<file path="config.mk">
export PLATFORM = ihp-sg13g2
export DESIGN_NAME = group_dedup_flat
export DESIGN_NICKNAME = d
export VERILOG_FILES = /design/src/rtl/group_dedup_pkg.sv /design/src/rtl/group_dedup_if.sv /design/src/rtl/group_dedup_eq_matrix.sv /design/src/rtl/group_dedup.sv /design/src/flat_wrapper.sv
export SDC_FILE = /design/constraint.sdc
export NUM_CORES = 1
export LEC_CHECK = 0
export ABC_CLOCK_PERIOD_IN_PS = 2500
export BUFFER_PORTS_ARGS = -buffer_cell sg13g2_buf_4
export CORE_MARGIN = 20
export CORE_UTILIZATION = 44
export DETAILED_ROUTE_END_ITERATION = 6
export HOLD_SLACK_MARGIN = 0.03
export PLACE_DENSITY = 0.71
export SETUP_SLACK_MARGIN = 0.3
export SYNTH_ARGS = -nofsm -noshare
export SYNTH_HDL_FRONTEND = slang
export SYNTH_SLANG_ARGS = --single-unit
</file>
<file path="constraint.sdc">
create_clock -name clk -period 2.5 [get_ports clk]
set_clock_uncertainty 0.2 [all_clocks]
set_input_delay 0.375 -clock clk [delete_from_list [all_inputs] [get_ports clk]]
set_output_delay 0.375 -clock clk [all_outputs]
set_load 0.02 [all_outputs]
</file>
<file path="src/rtl/group_dedup_pkg.sv">
// group_dedup_pkg: shared FSM encoding, default geometry and width helpers
// for the group_dedup block and its interface.
package group_dedup_pkg;

  localparam int DEF_GROUP_SIZE     = 4;
  localparam int DEF_LOG_GROUP_SIZE = 2;
  localparam int DEF_DATA_WIDTH     = 16;
  localparam int DEF_LOG_MAX_GROUPS = 16;

  // info carries the mask row plus the upper equality rows
  localparam int INFO_WIDTH = DEF_GROUP_SIZE * DEF_GROUP_SIZE;
  localparam int OUT_WIDTH  = DEF_DATA_WIDTH + INFO_WIDTH;

  localparam logic [1:0] S_IDLE    = 2'd0;
  localparam logic [1:0] S_COLLECT = 2'd1;
  localparam logic [1:0] S_CMP     = 2'd2;
  localparam logic [1:0] S_EMIT    = 2'd3;

  function automatic int info_width(input int gs);
    return gs * gs;
  endfunction

  function automatic int out_width(input int dw, input int gs);
    return dw + info_width(gs);
  endfunction

endpackage

</file>
<file path="src/rtl/group_dedup_if.sv">
// group_dedup_if: configuration, upstream and downstream handshake bundle.
// master = the side feeding values / consuming emissions, slave = group_dedup.
interface group_dedup_if
  import group_dedup_pkg::*;
#(
  parameter int DATA_WIDTH     = DEF_DATA_WIDTH,
  parameter int GROUP_SIZE     = DEF_GROUP_SIZE,
  parameter int LOG_MAX_GROUPS = DEF_LOG_MAX_GROUPS
);

  logic                                      configure;
  logic [LOG_MAX_GROUPS-1:0]                 num_groups;
  logic [DATA_WIDTH-1:0]                     data_in;
  logic                                      valid_in;
  logic                                      avail_out;
  logic [out_width(DATA_WIDTH, GROUP_SIZE)-1:0] data_out;
  logic                                      valid_out;
  logic                                      avail_in;

  modport master (
    output configure, num_groups, data_in, valid_in, avail_in,
    input  avail_out, data_out, valid_out
  );

  modport slave (
    input  configure, num_groups, data_in, valid_in, avail_in,
    output avail_out, data_out, valid_out
  );

endinterface

</file>
<file path="src/rtl/group_dedup_eq_matrix.sv">
// group_dedup_eq_matrix: all-against-all equality of one buffered group.
// eq[i*GROUP_SIZE + j] is set when value i equals value j (diagonal always 1).
module group_dedup_eq_matrix
  import group_dedup_pkg::*;
#(
  parameter int GROUP_SIZE = DEF_GROUP_SIZE,
  parameter int DATA_WIDTH = DEF_DATA_WIDTH
) (
  input  logic [GROUP_SIZE*DATA_WIDTH-1:0] vals,
  output logic [GROUP_SIZE*GROUP_SIZE-1:0] eq
);

  // full comparator array, purely combinational
  always_comb begin
    eq = '0;
    for (int i = 0; i < GROUP_SIZE; i++) begin
      for (int j = 0; j < GROUP_SIZE; j++) begin
        eq[i*GROUP_SIZE + j] = (vals[i*DATA_WIDTH +: DATA_WIDTH] ==
                                vals[j*DATA_WIDTH +: DATA_WIDTH]);
      end
    end
  end

endmodule

</file>
<file path="src/rtl/group_dedup.sv">
// group_dedup: collects GROUP_SIZE values, registers their equality matrix,
// then emits {info, value} entries in lowest-index-first order.
// Build option GROUP_DEDUP_MERGE_EN: when defined, each emission covers every
// still-pending duplicate of the chosen value; when undefined, every element
// is emitted on its own (one-hot mask, GROUP_SIZE emissions per group).
//
// state     | meaning
// ----------+-------------------------------------------------------------
// S_IDLE    | no work; waits for configure
// S_COLLECT | accepting values into slots 0..GROUP_SIZE-1
// S_CMP     | latch equality matrix, arm pending mask
// S_EMIT    | present lowest pending element until all pending cleared
module group_dedup
  import group_dedup_pkg::*;
#(
  parameter int GROUP_SIZE     = DEF_GROUP_SIZE,
  parameter int LOG_GROUP_SIZE = DEF_LOG_GROUP_SIZE,
  parameter int DATA_WIDTH     = DEF_DATA_WIDTH,
  parameter int LOG_MAX_GROUPS = DEF_LOG_MAX_GROUPS
) (
  input logic          clk,
  input logic          rst,
  group_dedup_if.slave bus
);

  localparam int INFO_W = info_width(GROUP_SIZE);

  logic [1:0]                      state;
  logic [LOG_GROUP_SIZE-1:0]       idx;
  logic [DATA_WIDTH-1:0]           vals [GROUP_SIZE];
  logic [GROUP_SIZE-1:0]           eq_q [GROUP_SIZE];
  logic [GROUP_SIZE-1:0]           pending;
  logic [LOG_MAX_GROUPS-1:0]       grp_cnt;

  logic [GROUP_SIZE*DATA_WIDTH-1:0] vals_flat;
  logic [INFO_W-1:0]                eq_flat;
  logic [LOG_GROUP_SIZE-1:0]        p;
  logic [GROUP_SIZE-1:0]            mask;
  logic [GROUP_SIZE-1:0]            remaining;
  logic [INFO_W-1:0]                info;
  logic                             in_collect;
  logic                             in_emit;

  assign in_collect = (state == S_COLLECT);
  assign in_emit    = (state == S_EMIT);

  // flatten the value buffer for the comparator array
  always_comb begin
    vals_flat = '0;
    for (int i = 0; i < GROUP_SIZE; i++) begin
      vals_flat[i*DATA_WIDTH +: DATA_WIDTH] = vals[i];
    end
  end

  group_dedup_eq_matrix #(
    .GROUP_SIZE (GROUP_SIZE),
    .DATA_WIDTH (DATA_WIDTH)
  ) eq_matrix (
    .vals (vals_flat),
    .eq   (eq_flat)
  );

  // lowest set pending bit wins
  always_comb begin
    p = '0;
    for (int i = GROUP_SIZE - 1; i >= 0; i--) begin
      if (pending[i]) p = LOG_GROUP_SIZE'(i);
    end
  end

`ifdef GROUP_DEDUP_MERGE_EN
  // chosen element plus all its still-pending duplicates
  always_comb begin
    mask = eq_q[p] & pending;
  end
`else
  // only the chosen element itself
  always_comb begin
    mask    = '0;
    mask[p] = 1'b1;
  end
`endif

  assign remaining = pending & ~mask;

  // info = {E[GROUP_SIZE-1] .. E[1], mask}; row 0 slot is replaced by the mask
  always_comb begin
    info                   = '0;
    info[GROUP_SIZE-1:0]   = mask;
    for (int r = 1; r < GROUP_SIZE; r++) begin
      info[r*GROUP_SIZE +: GROUP_SIZE] = eq_q[r];
    end
  end

  assign bus.avail_out = in_collect;
  assign bus.valid_out = in_emit;
  assign bus.data_out  = in_emit ? {info, vals[p]} : '0;

  // sequencing FSM; configure overrides any accept or emission in the same cycle
  always_ff @(posedge clk) begin
    if (!rst) begin
      state   <= S_IDLE;
      idx     <= '0;
      pending <= '0;
      grp_cnt <= '0;
      for (int i = 0; i < GROUP_SIZE; i++) begin
        vals[i] <= '0;
        eq_q[i] <= '0;
      end
    end else if (bus.configure) begin
      state   <= S_COLLECT;
      idx     <= '0;
      pending <= '0;
      grp_cnt <= (bus.num_groups == '0) ? LOG_MAX_GROUPS'(1) : bus.num_groups;
      for (int i = 0; i < GROUP_SIZE; i++) begin
        vals[i] <= '0;
      end
    end else begin
      case (state)
        S_IDLE: begin
        end
        S_COLLECT: begin
          if (bus.valid_in) begin
            vals[idx] <= bus.data_in;
            if (idx == LOG_GROUP_SIZE'(GROUP_SIZE - 1)) begin
              idx   <= '0;
              state <= S_CMP;
            end else begin
              idx <= idx + 1'b1;
            end
          end
        end
        S_CMP: begin
          for (int i = 0; i < GROUP_SIZE; i++) begin
            eq_q[i] <= eq_flat[i*GROUP_SIZE +: GROUP_SIZE];
          end
          pending <= '1;
          state   <= S_EMIT;
        end
        S_EMIT: begin
          if (bus.avail_in) begin
            pending <= remaining;
            if (remaining == '0) begin
              grp_cnt <= grp_cnt - 1'b1;
              state   <= (grp_cnt == LOG_MAX_GROUPS'(1)) ? S_IDLE : S_COLLECT;
            end
          end
        end
        default: state <= S_IDLE;
      endcase
    end
  end

endmodule

</file>
<file path="src/flat_wrapper.sv">
// flat-port wrapper written by rule: the top's interface ports become plain ports
module group_dedup_flat import group_dedup_pkg::*;
#(
  parameter int GROUP_SIZE     = DEF_GROUP_SIZE,
  parameter int LOG_GROUP_SIZE = DEF_LOG_GROUP_SIZE,
  parameter int DATA_WIDTH     = DEF_DATA_WIDTH,
  parameter int LOG_MAX_GROUPS = DEF_LOG_MAX_GROUPS
)
  (clk, rst, bus_configure, bus_num_groups, bus_data_in, bus_valid_in, bus_avail_in, bus_avail_out, bus_data_out, bus_valid_out);
  group_dedup_if #(.DATA_WIDTH(DATA_WIDTH), .GROUP_SIZE(GROUP_SIZE), .LOG_MAX_GROUPS(LOG_MAX_GROUPS)) bus_i ();
  input logic clk;
  input logic rst;
  input wire logic [$bits(bus_i.configure)-1:0] bus_configure;
  input wire logic [$bits(bus_i.num_groups)-1:0] bus_num_groups;
  input wire logic [$bits(bus_i.data_in)-1:0] bus_data_in;
  input wire logic [$bits(bus_i.valid_in)-1:0] bus_valid_in;
  input wire logic [$bits(bus_i.avail_in)-1:0] bus_avail_in;
  output wire logic [$bits(bus_i.avail_out)-1:0] bus_avail_out;
  output wire logic [$bits(bus_i.data_out)-1:0] bus_data_out;
  output wire logic [$bits(bus_i.valid_out)-1:0] bus_valid_out;
  assign bus_i.configure = bus_configure;
  assign bus_i.num_groups = bus_num_groups;
  assign bus_i.data_in = bus_data_in;
  assign bus_i.valid_in = bus_valid_in;
  assign bus_i.avail_in = bus_avail_in;
  assign bus_avail_out = bus_i.avail_out;
  assign bus_data_out = bus_i.data_out;
  assign bus_valid_out = bus_i.valid_out;
  group_dedup #(.GROUP_SIZE(GROUP_SIZE), .LOG_GROUP_SIZE(LOG_GROUP_SIZE), .DATA_WIDTH(DATA_WIDTH), .LOG_MAX_GROUPS(LOG_MAX_GROUPS)) u_core (.clk(clk), .rst(rst), .bus(bus_i));
endmodule
</file>
# Word level (Yosys, flattened, before mapping)
# Memories as Yosys holds them, arrays and structs flattened.
# Index checks and enable logic that the tools add are counted.
# classes
addsub,2
reduce_logical,16
n_bitwise,11
eq_ne,25
muxes,46
order_cmp,2
# op_table
cell,n
$eq A16 B16 Y1,12
$mux W16,10
$mux W32,1
$mux W2,10
$mux W4,5
$mux W1,17
$eq A16 B1 Y1 const B,1
$logic_not A16 Y1,1
$reduce_or A16 Y1,1
$sub A16 B1 Y16 const B,1
$reduce_and A5 Y1,2
$ne A3 B3 Y1 const B,3
$or A1 B1 Y1,8
$pmux W4 S2,1
$reduce_bool A2 Y1,4
$eq A2 B2 Y1 const B,3
$ne A2 B2 Y1 const B,3
$pmux W2 S3,1
$and A4 B4 Y4,1
$logic_not A4 Y1,1
$not A4 Y4,1
$reduce_and A2 Y1,2
$reduce_bool A4 Y1,1
$lt A2 B3 Y1 const B,1
other kinds (11),11
# word_totals
output_inout_bits,34
memories,2
ramBits,80
in_bits,37
reg_bits,24
elab_cells,109
# memory_table
name,words,word_bits,read_ports,rd_clocked_by_memory_dff,wr,line,text
u_core.vals,4,16,5,0,4,group_dedup.sv:30,logic [DATA_WIDTH-1:0] vals [GROUP_SIZE];
u_core.eq_q,4,4,3,0,4,group_dedup.sv:31,logic [GROUP_SIZE-1:0] eq_q [GROUP_SIZE];

# Longest topological paths before layout
# Gate-level depths: netlist of the first run.
# depth
ltp_word,15
ltp_mapped,9
mapped_depth_nobuf,6

# Cells and area by module
# A second synthesis of the first run with hierarchy kept.
# unflattened
cells_unflattened,725
area_unflattened_um2,11403.5
# by_module_without_submodules
mod,seq_area_each_um2,n_inst,area_per_inst_um2,cells_each
group_dedup,4898.9,1,9538.3,588
group_dedup_eq_matrix,0.0,1,1865.2,137

# Worst setup path before layout of the first run
# Ideal clock, no wire load.
# synth_path
path_type,input to register
startpoint,in bus_configure
endpoint,mem u_core.vals[2][11] (netlist bit)
setup_time_ps,127
path_slack_ps,935
cell_stages,9
t_arrival_ps,1238
t_required_ps,2173
path_buffers,4
path_cell_list,buf_4 > nand2b_1 > buf_2 > or2_1 > buf_4 > nor3_2 > buf_8 > nand2_2 > o21ai_1
# synth_rtl
item,line,text
start: declaration,flat_wrapper.sv:13,input wire logic [$bits(bus_i.configure)-1:0] bus_configure;
end: declaration,group_dedup.sv:30,

# Worst setup path after layout of the first run
# layout_path
startpoint,reg u_core.pending[0]
endpoint,out bus_data_out[15]
# layout_via
elab_chain_len,3
# layout_rtl
item,line,text
start: declaration,group_dedup.sv:32,logic [GROUP_SIZE-1:0] pending;
start signal: assignment,group_dedup.sv:142,pending <= remaining;
$mux W2,group_dedup.sv:67,if (pending[i]) p = LOG_GROUP_SIZE'(i);
$mem_v2 Z4 W16,--,
$mux W32,group_dedup.sv:97,"assign bus.data_out = in_emit ? {info, vals[p]} : '0;"
end: declaration,flat_wrapper.sv:19,output wire logic [$bits(bus_i.data_out)-1:0] bus_data_out;
# No other way between the ends.

==> results.cfg, run 1 <==
[synthesis]
ys_seq_elements = 98
ys_seq_area_share_pct = 41.4
ys_warn_count = 1
syn_area_per_cell_um2 = 15.1
synth_area_um2 = 11600
syn-instance-count = 767
synth_cell_types = 32

[worst_setup_path]
max_stage_delay_ns = 0.21
start_kind = flip-flop
cp_slowest_cell = dfrbpq_1
cp.required_ns = 1.92
crit_type = reg2out
worst_setup_path_end_kind = output pin
arrival_ns = 1.49
worstPathMaxFanout = 6
crit_family = buffers and inverters
cp_cell_sequence = buf_1 > nor3_2 > and2_2 > buf_2 > a221oi_1 > a21oi_1 > buf_4
crit_buf_inv = 3

[sta]
period_needed_ns = 2.06
finalSetupTns_ns = 0
worstMarginPinSlew_ns = 0.511
final_hold_viol_count = 0
drv_fanout = 1
setup_viol = 0
relSlewSlack_pct = 79.6
clock.fmax_mhz = 485
drv_slew = 0
min_period_over_period_pct = 82.5
rsz0062_at_grt = yes

[clock_tree]
cts_buffers = 17
htreeDepth = 4
clock-root-buffer = buf_8
clk-insertion-delay-late_ns = 0.30
cts.path.max_buffers = 2
cts_sinks = 98
cts_tree = done
clk_pin_slew_worst_paths_ns = 0.03

[die]
coreArea_um2 = 25800
io_pins = 71
initial_core_util_pct = 45.1
dieArea_um2 = 41000
tapCellCount = 0
rows = 42
dieWidth_um = 202
dieHeight_um = 202

[power]
switching_share_pct = 15.8
power_density_nw_per_um2 = 277
p_leak_nw = 827
power_frac_seq_pct = 57.0
pwr-share-clk_pct = 38.4
design_power_total_mw = 3.81
internal-power_mw = 3.20
p_sw_mw = 0.602
comb_power_share_pct = 4.6
vdd_ir_drop_max_mv = 5.23

[final_layout]
seqCellArea_um2 = 4800
diodes = 0
layout_common_cells = 98 x dfrbpq_1, 98 x tiehi, 91 x nand2_1
drive_gt1_share_pct = 14.8
multi_input_area_um2 = 5590
area_growth_pct = 18.4
fillers = 1476
finalNetCount = 947

[grt]
antenna_found_initial = 0
track_usage_pct = 7.79
grt_max_degree = 17
grt_overflow_total = 0
grt_pass1_wl_um = 36400
grt_pass1_vias = 5441

[place]
io_buffers = 70
place_congestion = 0.554
post-dp-hpwl_um = 18700

[routing]
vias = 5297
wl_per_cell_um = 25.6
drt_iter0_drc = 255
viasPerCell = 5.75
drc = 0
ant_nets = 0
dr.pass1.iters = 4
routed_wl_um = 23600

[outcome]
violations = max-fanout violations
status = finished with violations

[min_path]
hold_path.class = in2reg

[flow_run]
cap_viol_max_count = 0
==> power by group through the flow <==
stage               Clock, mW  Sequential [mW]  Combinational [mW]
detailed placement          0             2.19               0.158
finish                   1.46             2.17               0.176
global placement            0             2.19               0.157
floorplan                   0             2.18               0.101
global route             1.55             2.17               0.194
CTS                      1.49             2.17               0.172
==> metrics by stage <==
stage          cells  hold WS [ns]  worst slack (ns)  utilization, %  area [um2]
4_1_cts          920        0.0312             0.330            53.2       13700
5_1_grt          922        0.0403             0.276            53.4       13700
6_report         922        0.0520             0.437            53.4       13700
2_1_floorplan    864        0.0694             0.935               -       12300
3_5_place_dp     876        0.0889             0.542            49.1       12700
3_3_place_gp     876        0.0822             0.559            49.1       12700
==> Yosys cell counts, drive strengths merged <==
| cell type | count | area, um2 |
|---|---|---|
| nor4 | 41 | 468 |
| dfrbpq | 98 | 4800 |
| buf | 114 | 1080 |
| o21ai | 73 | 662 |
| nor2 | 17 | 127 |
| xor2 | 89 | 1290 |
| nor2b | 6 | 54.4 |
| nor3 | 11 | 122 |
| nand4 | 11 | 120 |
| tiehi | 1 | 7.26 |
| or3 | 3 | 38.1 |
| nand3b | 3 | 38.1 |
| a21oi | 33 | 299 |
| nand3 | 14 | 127 |
| a22oi | 16 | 174 |
| xnor2 | 21 | 305 |
| nand2 | 124 | 1020 |
| and2 | 30 | 272 |
| or2 | 6 | 54.4 |
| or4 | 2 | 29.0 |
| inv | 26 | 147 |
| and4 | 3 | 43.5 |
| a221oi | 19 | 276 |
| nand2b | 6 | 54.4 |
==> worst paths after layout <==
path | from | to | slack [ns] | depth (start not counted)
setup reg to reg | u_core.state[1]$_SDFFE_PP0P_ | u_core.vals[2][9]$_SDFFCE_PN0P_ | 0.68 | 7
hold / removal | bus_data_in[9] | u_core.vals[2][9]$_SDFFCE_PN0P_ | 0.05 | 3
setup / recovery | u_core.pending[0]$_SDFFE_PP0P_ | bus_data_out[15] | 0.44 | 7
hold reg to reg | u_core.eq_q[0][7]$_DFFE_PP_ | u_core.eq_q[0][7]$_DFFE_PP_ | 0.09 | 2
==> layer usage <==
layer   GRT usage (%)  wire length (um)
Metal2           19.0             12000
Metal3           12.8             10800
Metal4         0.0215               756
Metal5              0                 0
==> kinds of logic (layout without fill, tap and decap cells) <==
kind of cell | after synthesis | after routing | synth area share, %
other | 1 | 98 | 0.0625
and+or+nand+nor | 277 | 277 | 22.1
DFF | 98 | 98 | 41.4
AOI/OAI and AO/OA | 141 | 141 | 12.2
buffers and inverters | 140 | 198 | 10.6
xor gates and xnor gates | 110 | 110 | 13.8
==> sequential cells by signal, indices dropped and copies added, names as in the netlist <==
register,cells
u_core.pending,4
u_core.idx,2
u_core.state,2
u_core.vals,64
u_core.grp_cnt,16
u_core.eq_q,10
==> cell type report <==
type	count	area share [%]
multi-input combinational	528	40.7
sequential	98	34.9
timing repair buffer	141	12.2
tie	98	5.17
clock buffer	17	5.45
inverter	26	1.07
clock inverter	14	0.554
==> worst reg2reg max path, stage by stage (launching register included) <==
cell and delay (ns):
dfrbpq_1 0.20, buf_1 0.13, nand3b_1 0.21, or2_1 0.21
nor3_2 0.32, buf_1 0.29, nand2_2 0.09, o21ai_1 0.04
==> what timing repair did <==
item                       4_1_cts  5_1_grt
setup buffers                    0        1
hold endpoints to repair        23        2
hold buffers                    13        1
pin swaps                        0        1
setup endpoints to repair       14       23
resized for setup                3        5
No activity file was read; power rests on OpenSTA's default activity.
==> inputs of run 2 (changes only) <==
--- a/config.mk
+++ b/config.mk
@@ -5,7 +5,7 @@
 export SDC_FILE = /design/constraint.sdc
 export NUM_CORES = 1
 export LEC_CHECK = 0
-export ABC_CLOCK_PERIOD_IN_PS = 2500
+export ABC_CLOCK_PERIOD_IN_PS = 2050
 export BUFFER_PORTS_ARGS = -buffer_cell sg13g2_buf_4
 export CORE_MARGIN = 20
 export CORE_UTILIZATION = 44
==> constraint.sdc (replaced) <==
create_clock -name clk -period 2.05 [get_ports clk]
set_clock_uncertainty 0.2 [all_clocks]
set_input_delay 0.3075 -clock clk [delete_from_list [all_inputs] [get_ports clk]]
set_output_delay 0.3075 -clock clk [all_outputs]
set_load 0.02 [all_outputs]
==> run 2 against run 1 <==
Effect of this change:
- the run still ends with max-fanout violations unresolved
- flip-flop and latch count unchanged
- non-clock buffer count grew 45
- first-iteration DRC count rose by 29%
- core utilization increased by 2.9 points
- combinational power up 37%
- critical path type unchanged
- critical endpoint is now bus_data_out[11]
- largest power group unchanged
==> results.cfg, run 2 (same netlist as run 1, synthesis figures left out) <==
[outcome]
status = finished with violations
violations = max-fanout violations

[clock_tree]
cts_buffers = 17
htreeDepth = 4
clock-root-buffer = buf_8
cts_sinks = 98
clk_pin_slew_worst_paths_ns = 0.03
cts.path.max_buffers = 2
cts_tree = done
clk-insertion-delay-late_ns = 0.31

[die]
io_pins = 71
tapCellCount = 0
dieArea_um2 = 41000
initial_core_util_pct = 45.1
dieWidth_um = 202
coreArea_um2 = 25800
rows = 42
dieHeight_um = 202

[grt]
grt_busiest_layer = Metal2
grt_pass1_vias = 5546
grt_max_degree = 17
track_usage_pct = 7.99
antenna_found_initial = 0
grtUsagemetal3_pct = 13.0
grt_pass1_wl_um = 37500
grt_overflow_total = 0
use_metal2_pct = 19.5
use_metal4_pct = 0.139

[routing]
routed_wl_um = 24300
viasPerCell = 5.72
dr.pass1.iters = 5
drt_iter0_drc = 328
wl_per_cell_um = 25.1
drc = 0
vias = 5533
ant_nets = 0

[place]
place_congestion = 0.551
io_buffers = 70
post-dp-hpwl_um = 18700
placed_cells = 881

[worst_setup_path]
start_kind = flip-flop
cp_cell_sequence = nor2b_2 > buf_2 > buf_8 > and2_1 > a221oi_1 > a21oi_1 > buf_4
max_stage_delay_ns = 0.22
arrival_ns = 1.27
crit_type = reg2out
cp_slowest_cell = dfrbpq_2
worst_setup_path_end_kind = output pin
crit_family = buffers and inverters
worstPathMaxFanout = 8
crit_buf_inv = 3
cp.required_ns = 1.54

[flow_run]
cap_viol_max_count = 0

[sta]
period_needed_ns = 1.78
drv_fanout = 1
setup_viol = 0
min_period_over_period_pct = 86.9
finalSetupTns_ns = 0
drv_slew = 0
worstMarginPinSlew_ns = 0.315
rsz0062_at_grt = yes
clock.fmax_mhz = 561
final_hold_viol_count = 0
relSlewSlack_pct = 87.4

[final_layout]
final_common_cell = tiehi
area_growth_pct = 24.9
instances_no_fill = 967
regMostFlops = u_core.vals
largest_reg_flops = 64
drive_gt1_share_pct = 17.2
largest_registers = u_core.vals: 64 flops, u_core.grp_cnt: 16 flops, u_core.eq_q: 10 flops
layout_common_cells = 98 x tiehi, 93 x dfrbpq_1, 91 x nand2_1
finalNetCount = 992
diodes = 0

[power]
p_leak_nw = 798
vdd_ir_drop_max_mv = 5.13
power_density_nw_per_um2 = 322

[min_path]
hold_path.class = in2reg
-- run 2: cell count changes in the layout (fill, tap and decap cells not counted), sizes merged --
cell and delta:
buf +27, dlygate4sd3 +18
-- run 2: final cells by class --
type	count	area, um2
Tie cell	98	711
Fill cell	1428	11300
Multi-Input combinational cell	528	5620
Timing Repair Buffer	186	2380
Sequential cell	98	4810
Clock inverter	14	76.2
Clock buffer	17	749
Inverter	26	147
-- run 2: stage by stage --
step                total power, mW  hold slack, ns  setup slack [ns]  util (%)  area (um2)
finish                         4.67          0.0450             0.269      56.3       14500
CTS                            4.69          0.0321             0.246      55.6       14300
global route                   4.80          0.0307             0.155      56.3       14500
detailed placement             2.86          0.0893             0.292      49.4       12700
global placement               2.86          0.0842             0.337      49.4       12700
floorplan                      2.78          0.0694             0.553         -       12300
-- run 2: power by group --
| part | internal [mW] | total, mW | switching [mW] |
|---|---|---|---|
| registers | 2.62 | 2.64 | 0.0234 |
| clock network | 1.19 | 1.79 | 0.597 |
| logic | 0.117 | 0.241 | 0.124 |
-- run 2: worst paths after layout --
path,startpoint,endpoint,slack (ns),depth (start not counted)
hold / removal,bus_configure,u_core.state[0]$_SDFFE_PN0P_,0.05,3
setup reg to reg,u_core.pending[0]$_SDFFE_PP0P_,u_core.grp_cnt[3]$_SDFFE_PN0P_,0.43,10
hold reg to reg,u_core.eq_q[0][7]$_DFFE_PP_,u_core.eq_q[0][7]$_DFFE_PP_,0.10,2
setup / recovery,u_core.pending[1]$_SDFFE_PP0P_,bus_data_out[11],0.27,7
-- run 2: what timing repair did --
| action | CTS | global route |
|---|---|---|
| pin swaps | 9 | 10 |
| hold endpoints to repair | 78 | 1 |
| setup buffers | 13 | 10 |
| gates resized for setup | 36 | 10 |
| setup endpoints to repair | 33 | 77 |
| hold buffers | 31 | 1 |
-- run 2: worst min-delay path: cells and delay by family --
family	cells	cell delay (ns)
AOI/OAI and AO/OA	1	0.08
and+or+nand+nor	1	0.06
buffers and inverters	1	0.07
-- run 2: metal layers --
metal,routed length (um),part of all wire [%]
Metal5,0,0
Metal4,833,3.4
Metal3,11100,46
Metal2,12300,51
==> inputs of run 3 (changes only) <==
--- a/config.mk
+++ b/config.mk
@@ -7,11 +7,12 @@
 export LEC_CHECK = 0
 export ABC_CLOCK_PERIOD_IN_PS = 2050
 export BUFFER_PORTS_ARGS = -buffer_cell sg13g2_buf_4
+export CORE_ASPECT_RATIO = 1.2
 export CORE_MARGIN = 20
 export CORE_UTILIZATION = 44
 export DETAILED_ROUTE_END_ITERATION = 6
 export HOLD_SLACK_MARGIN = 0.03
-export PLACE_DENSITY = 0.71
+export PLACE_DENSITY = 0.6
 export SETUP_SLACK_MARGIN = 0.3
 export SYNTH_ARGS = -nofsm -noshare
 export SYNTH_HDL_FRONTEND = slang
==> run 3 against run 2 <==
Effect of this change:
- the flow still finishes with violations (max-fanout violations)
- fmax rose by 0.79%
- power rose by 0.17%
- clock-buffer cell count did not move
- worst setup slack improved by 0.014 ns
- wire length rose by 6.5%
- global-route usage rose by 0.52 points
- largest power group unchanged
==> results.cfg, run 3 (same netlist as run 1, synthesis figures left out) <==
[sta]
clock.fmax_mhz = 566
period_needed_ns = 1.77
final_hold_viol_count = 0
drv_slew = 0
drv_fanout = 1
setup_viol = 0
relSlewSlack_pct = 81.1
rsz0062_at_grt = yes
worstMarginPinSlew_ns = 0.474
finalSetupTns_ns = 0
min_period_over_period_pct = 86.2

[routing]
wl_per_cell_um = 26.9
viasPerCell = 5.78
ant_nets = 0
dr.pass1.iters = 4
drt_iter0_drc = 350
vias = 5560
routed_wl_um = 25900
drc = 0

[worst_setup_path]
start_kind = flip-flop
cp_cell_sequence = nor3_2 > and2_2 > buf_8 > a221oi_1 > a21oi_2 > buf_4
r2r-start = u_core.pending[0]$_SDFFE_PP0P_
cp_num_cells = 6
r2r_end = u_core.grp_cnt[7]$_SDFFE_PN0P_
arrival_ns = 1.26
crit_buf_inv = 2
worstPathMaxFanout = 6
crit_type = reg2out
ff2ff_setup_slack_ns = 0.47
startpoint = u_core.pending[1]$_SDFFE_PP0P_
cp_slowest_cell = dfrbpq_2
crit_family = simple AND/OR/NAND/NOR gates
cp.required_ns = 1.54
r2r.worst_path.cells = 8
worst_setup_path_end_kind = output pin
max_stage_delay_ns = 0.21
crit_path_end = bus_data_out[0]

[final_layout]
post-route-util_pct = 56.0
drive_gt1_share_pct = 17.6
instances_no_fill = 962
largest_reg_flops = 64
final_common_cell = tiehi
layout_common_cells = 98 x tiehi, 94 x dfrbpq_1, 91 x nand2_1
largest_registers = u_core.vals: 64 flops, u_core.grp_cnt: 16 flops, u_core.eq_q: 10 flops
area_growth_pct = 24.0
diodes = 0
regMostFlops = u_core.vals
finalNetCount = 987

[clock_tree]
clk-insertion-delay-late_ns = 0.30
htreeDepth = 4
clk_pin_slew_worst_paths_ns = 0.03
clock-root-buffer = buf_8
cts_buffers = 17
cts.path.max_buffers = 2
cts_sinks = 98
cts_tree = done

[min_path]
hold_path.class = in2reg

[power]
vdd_ir_drop_max_mv = 11.6
power_density_nw_per_um2 = 325
p_leak_nw = 796

[place]
place_congestion = 0.572
io_buffers = 70
post-dp-hpwl_um = 20300
placed_cells = 884

[grt]
grt_overflow_total = 0
grt_pass1_wl_um = 39300
track_usage_pct = 8.51
grt_pass1_vias = 5677
grt_max_degree = 17
antenna_found_initial = 0

[outcome]
violations = max-fanout violations
status = finished with violations

[die]
initial_core_util_pct = 45.2
dieWidth_um = 188
tapCellCount = 0
dieHeight_um = 218
dieArea_um2 = 41000
coreArea_um2 = 25700
io_pins = 71
rows = 46

[flow_run]
cap_viol_max_count = 0
==> run 3: worst min-delay path by stage <==
| stage | from | depth (start not counted) | endpoint |
|---|---|---|---|
| floorplan | u_core.eq_q[0][14]$_SDFFCE_PN0P_ | 2 | u_core.eq_q[0][14]$_SDFFCE_PN0P_ |
| global placement | u_core.eq_q[0][7]$_DFFE_PP_ | 2 | u_core.eq_q[0][7]$_DFFE_PP_ |
| detailed placement | u_core.eq_q[0][14]$_SDFFCE_PN0P_ | 2 | u_core.eq_q[0][14]$_SDFFCE_PN0P_ |
| CTS | bus_num_groups[2] | 3 | u_core.grp_cnt[2]$_SDFFE_PN0P_ |
| global route | bus_num_groups[2] | 3 | u_core.grp_cnt[2]$_SDFFE_PN0P_ |
| finish | bus_num_groups[2] | 3 | u_core.grp_cnt[2]$_SDFFE_PN0P_ |
==> run 3: timing repair <==
item,4_1_cts,5_1_grt
hold buffers,31,0
endpoints found under the setup margin,22,68
gates cloned,0,0
resized for setup,27,14
setup buffers,11,5
hold endpoints to repair,80,0
pin swaps,6,22
==> run 3: layout make-up <==
type	instances	area, um2
sequential	98	4810
multi-input combinational	528	5630
inverter	26	147
fill	1443	11300
clock inverter	14	76.2
clock buffer	17	749
tie	98	711
timing repair buffer	181	2270
==> run 3: metal layers <==
metal   track usage (%)  vias up  routed length (um)
Metal5                0        -                   0
Metal4            0.185        0                1190
Metal3             12.7      148               10900
Metal2             22.2     2520               13700
Metal1                -     2892                   -
==> run 3: worst min-delay path, stage by stage <==
cell     delay [ns]
buf_4          0.06
o21ai_1        0.10
a21oi_1        0.04
==> run 3: stage by stage <==
stage	setup WS (ns)	area (um2)	hold slack [ns]	total power, mW
6_report	0.283	14400	0.0404	4.68
3_3_place_gp	0.0843	12800	0.0817	2.86
5_1_grt	0.196	14400	0.0391	4.80
2_1_floorplan	0.553	12300	0.0694	2.78
3_5_place_dp	0.110	12800	0.0830	2.87
4_1_cts	0.264	14300	0.0313	4.70
==> run 3: where the power goes <==
part           internal [mW]  switching, mW
clock                   1.19          0.604
sequential              2.62         0.0232
combinational          0.118          0.124
total                   3.93          0.751
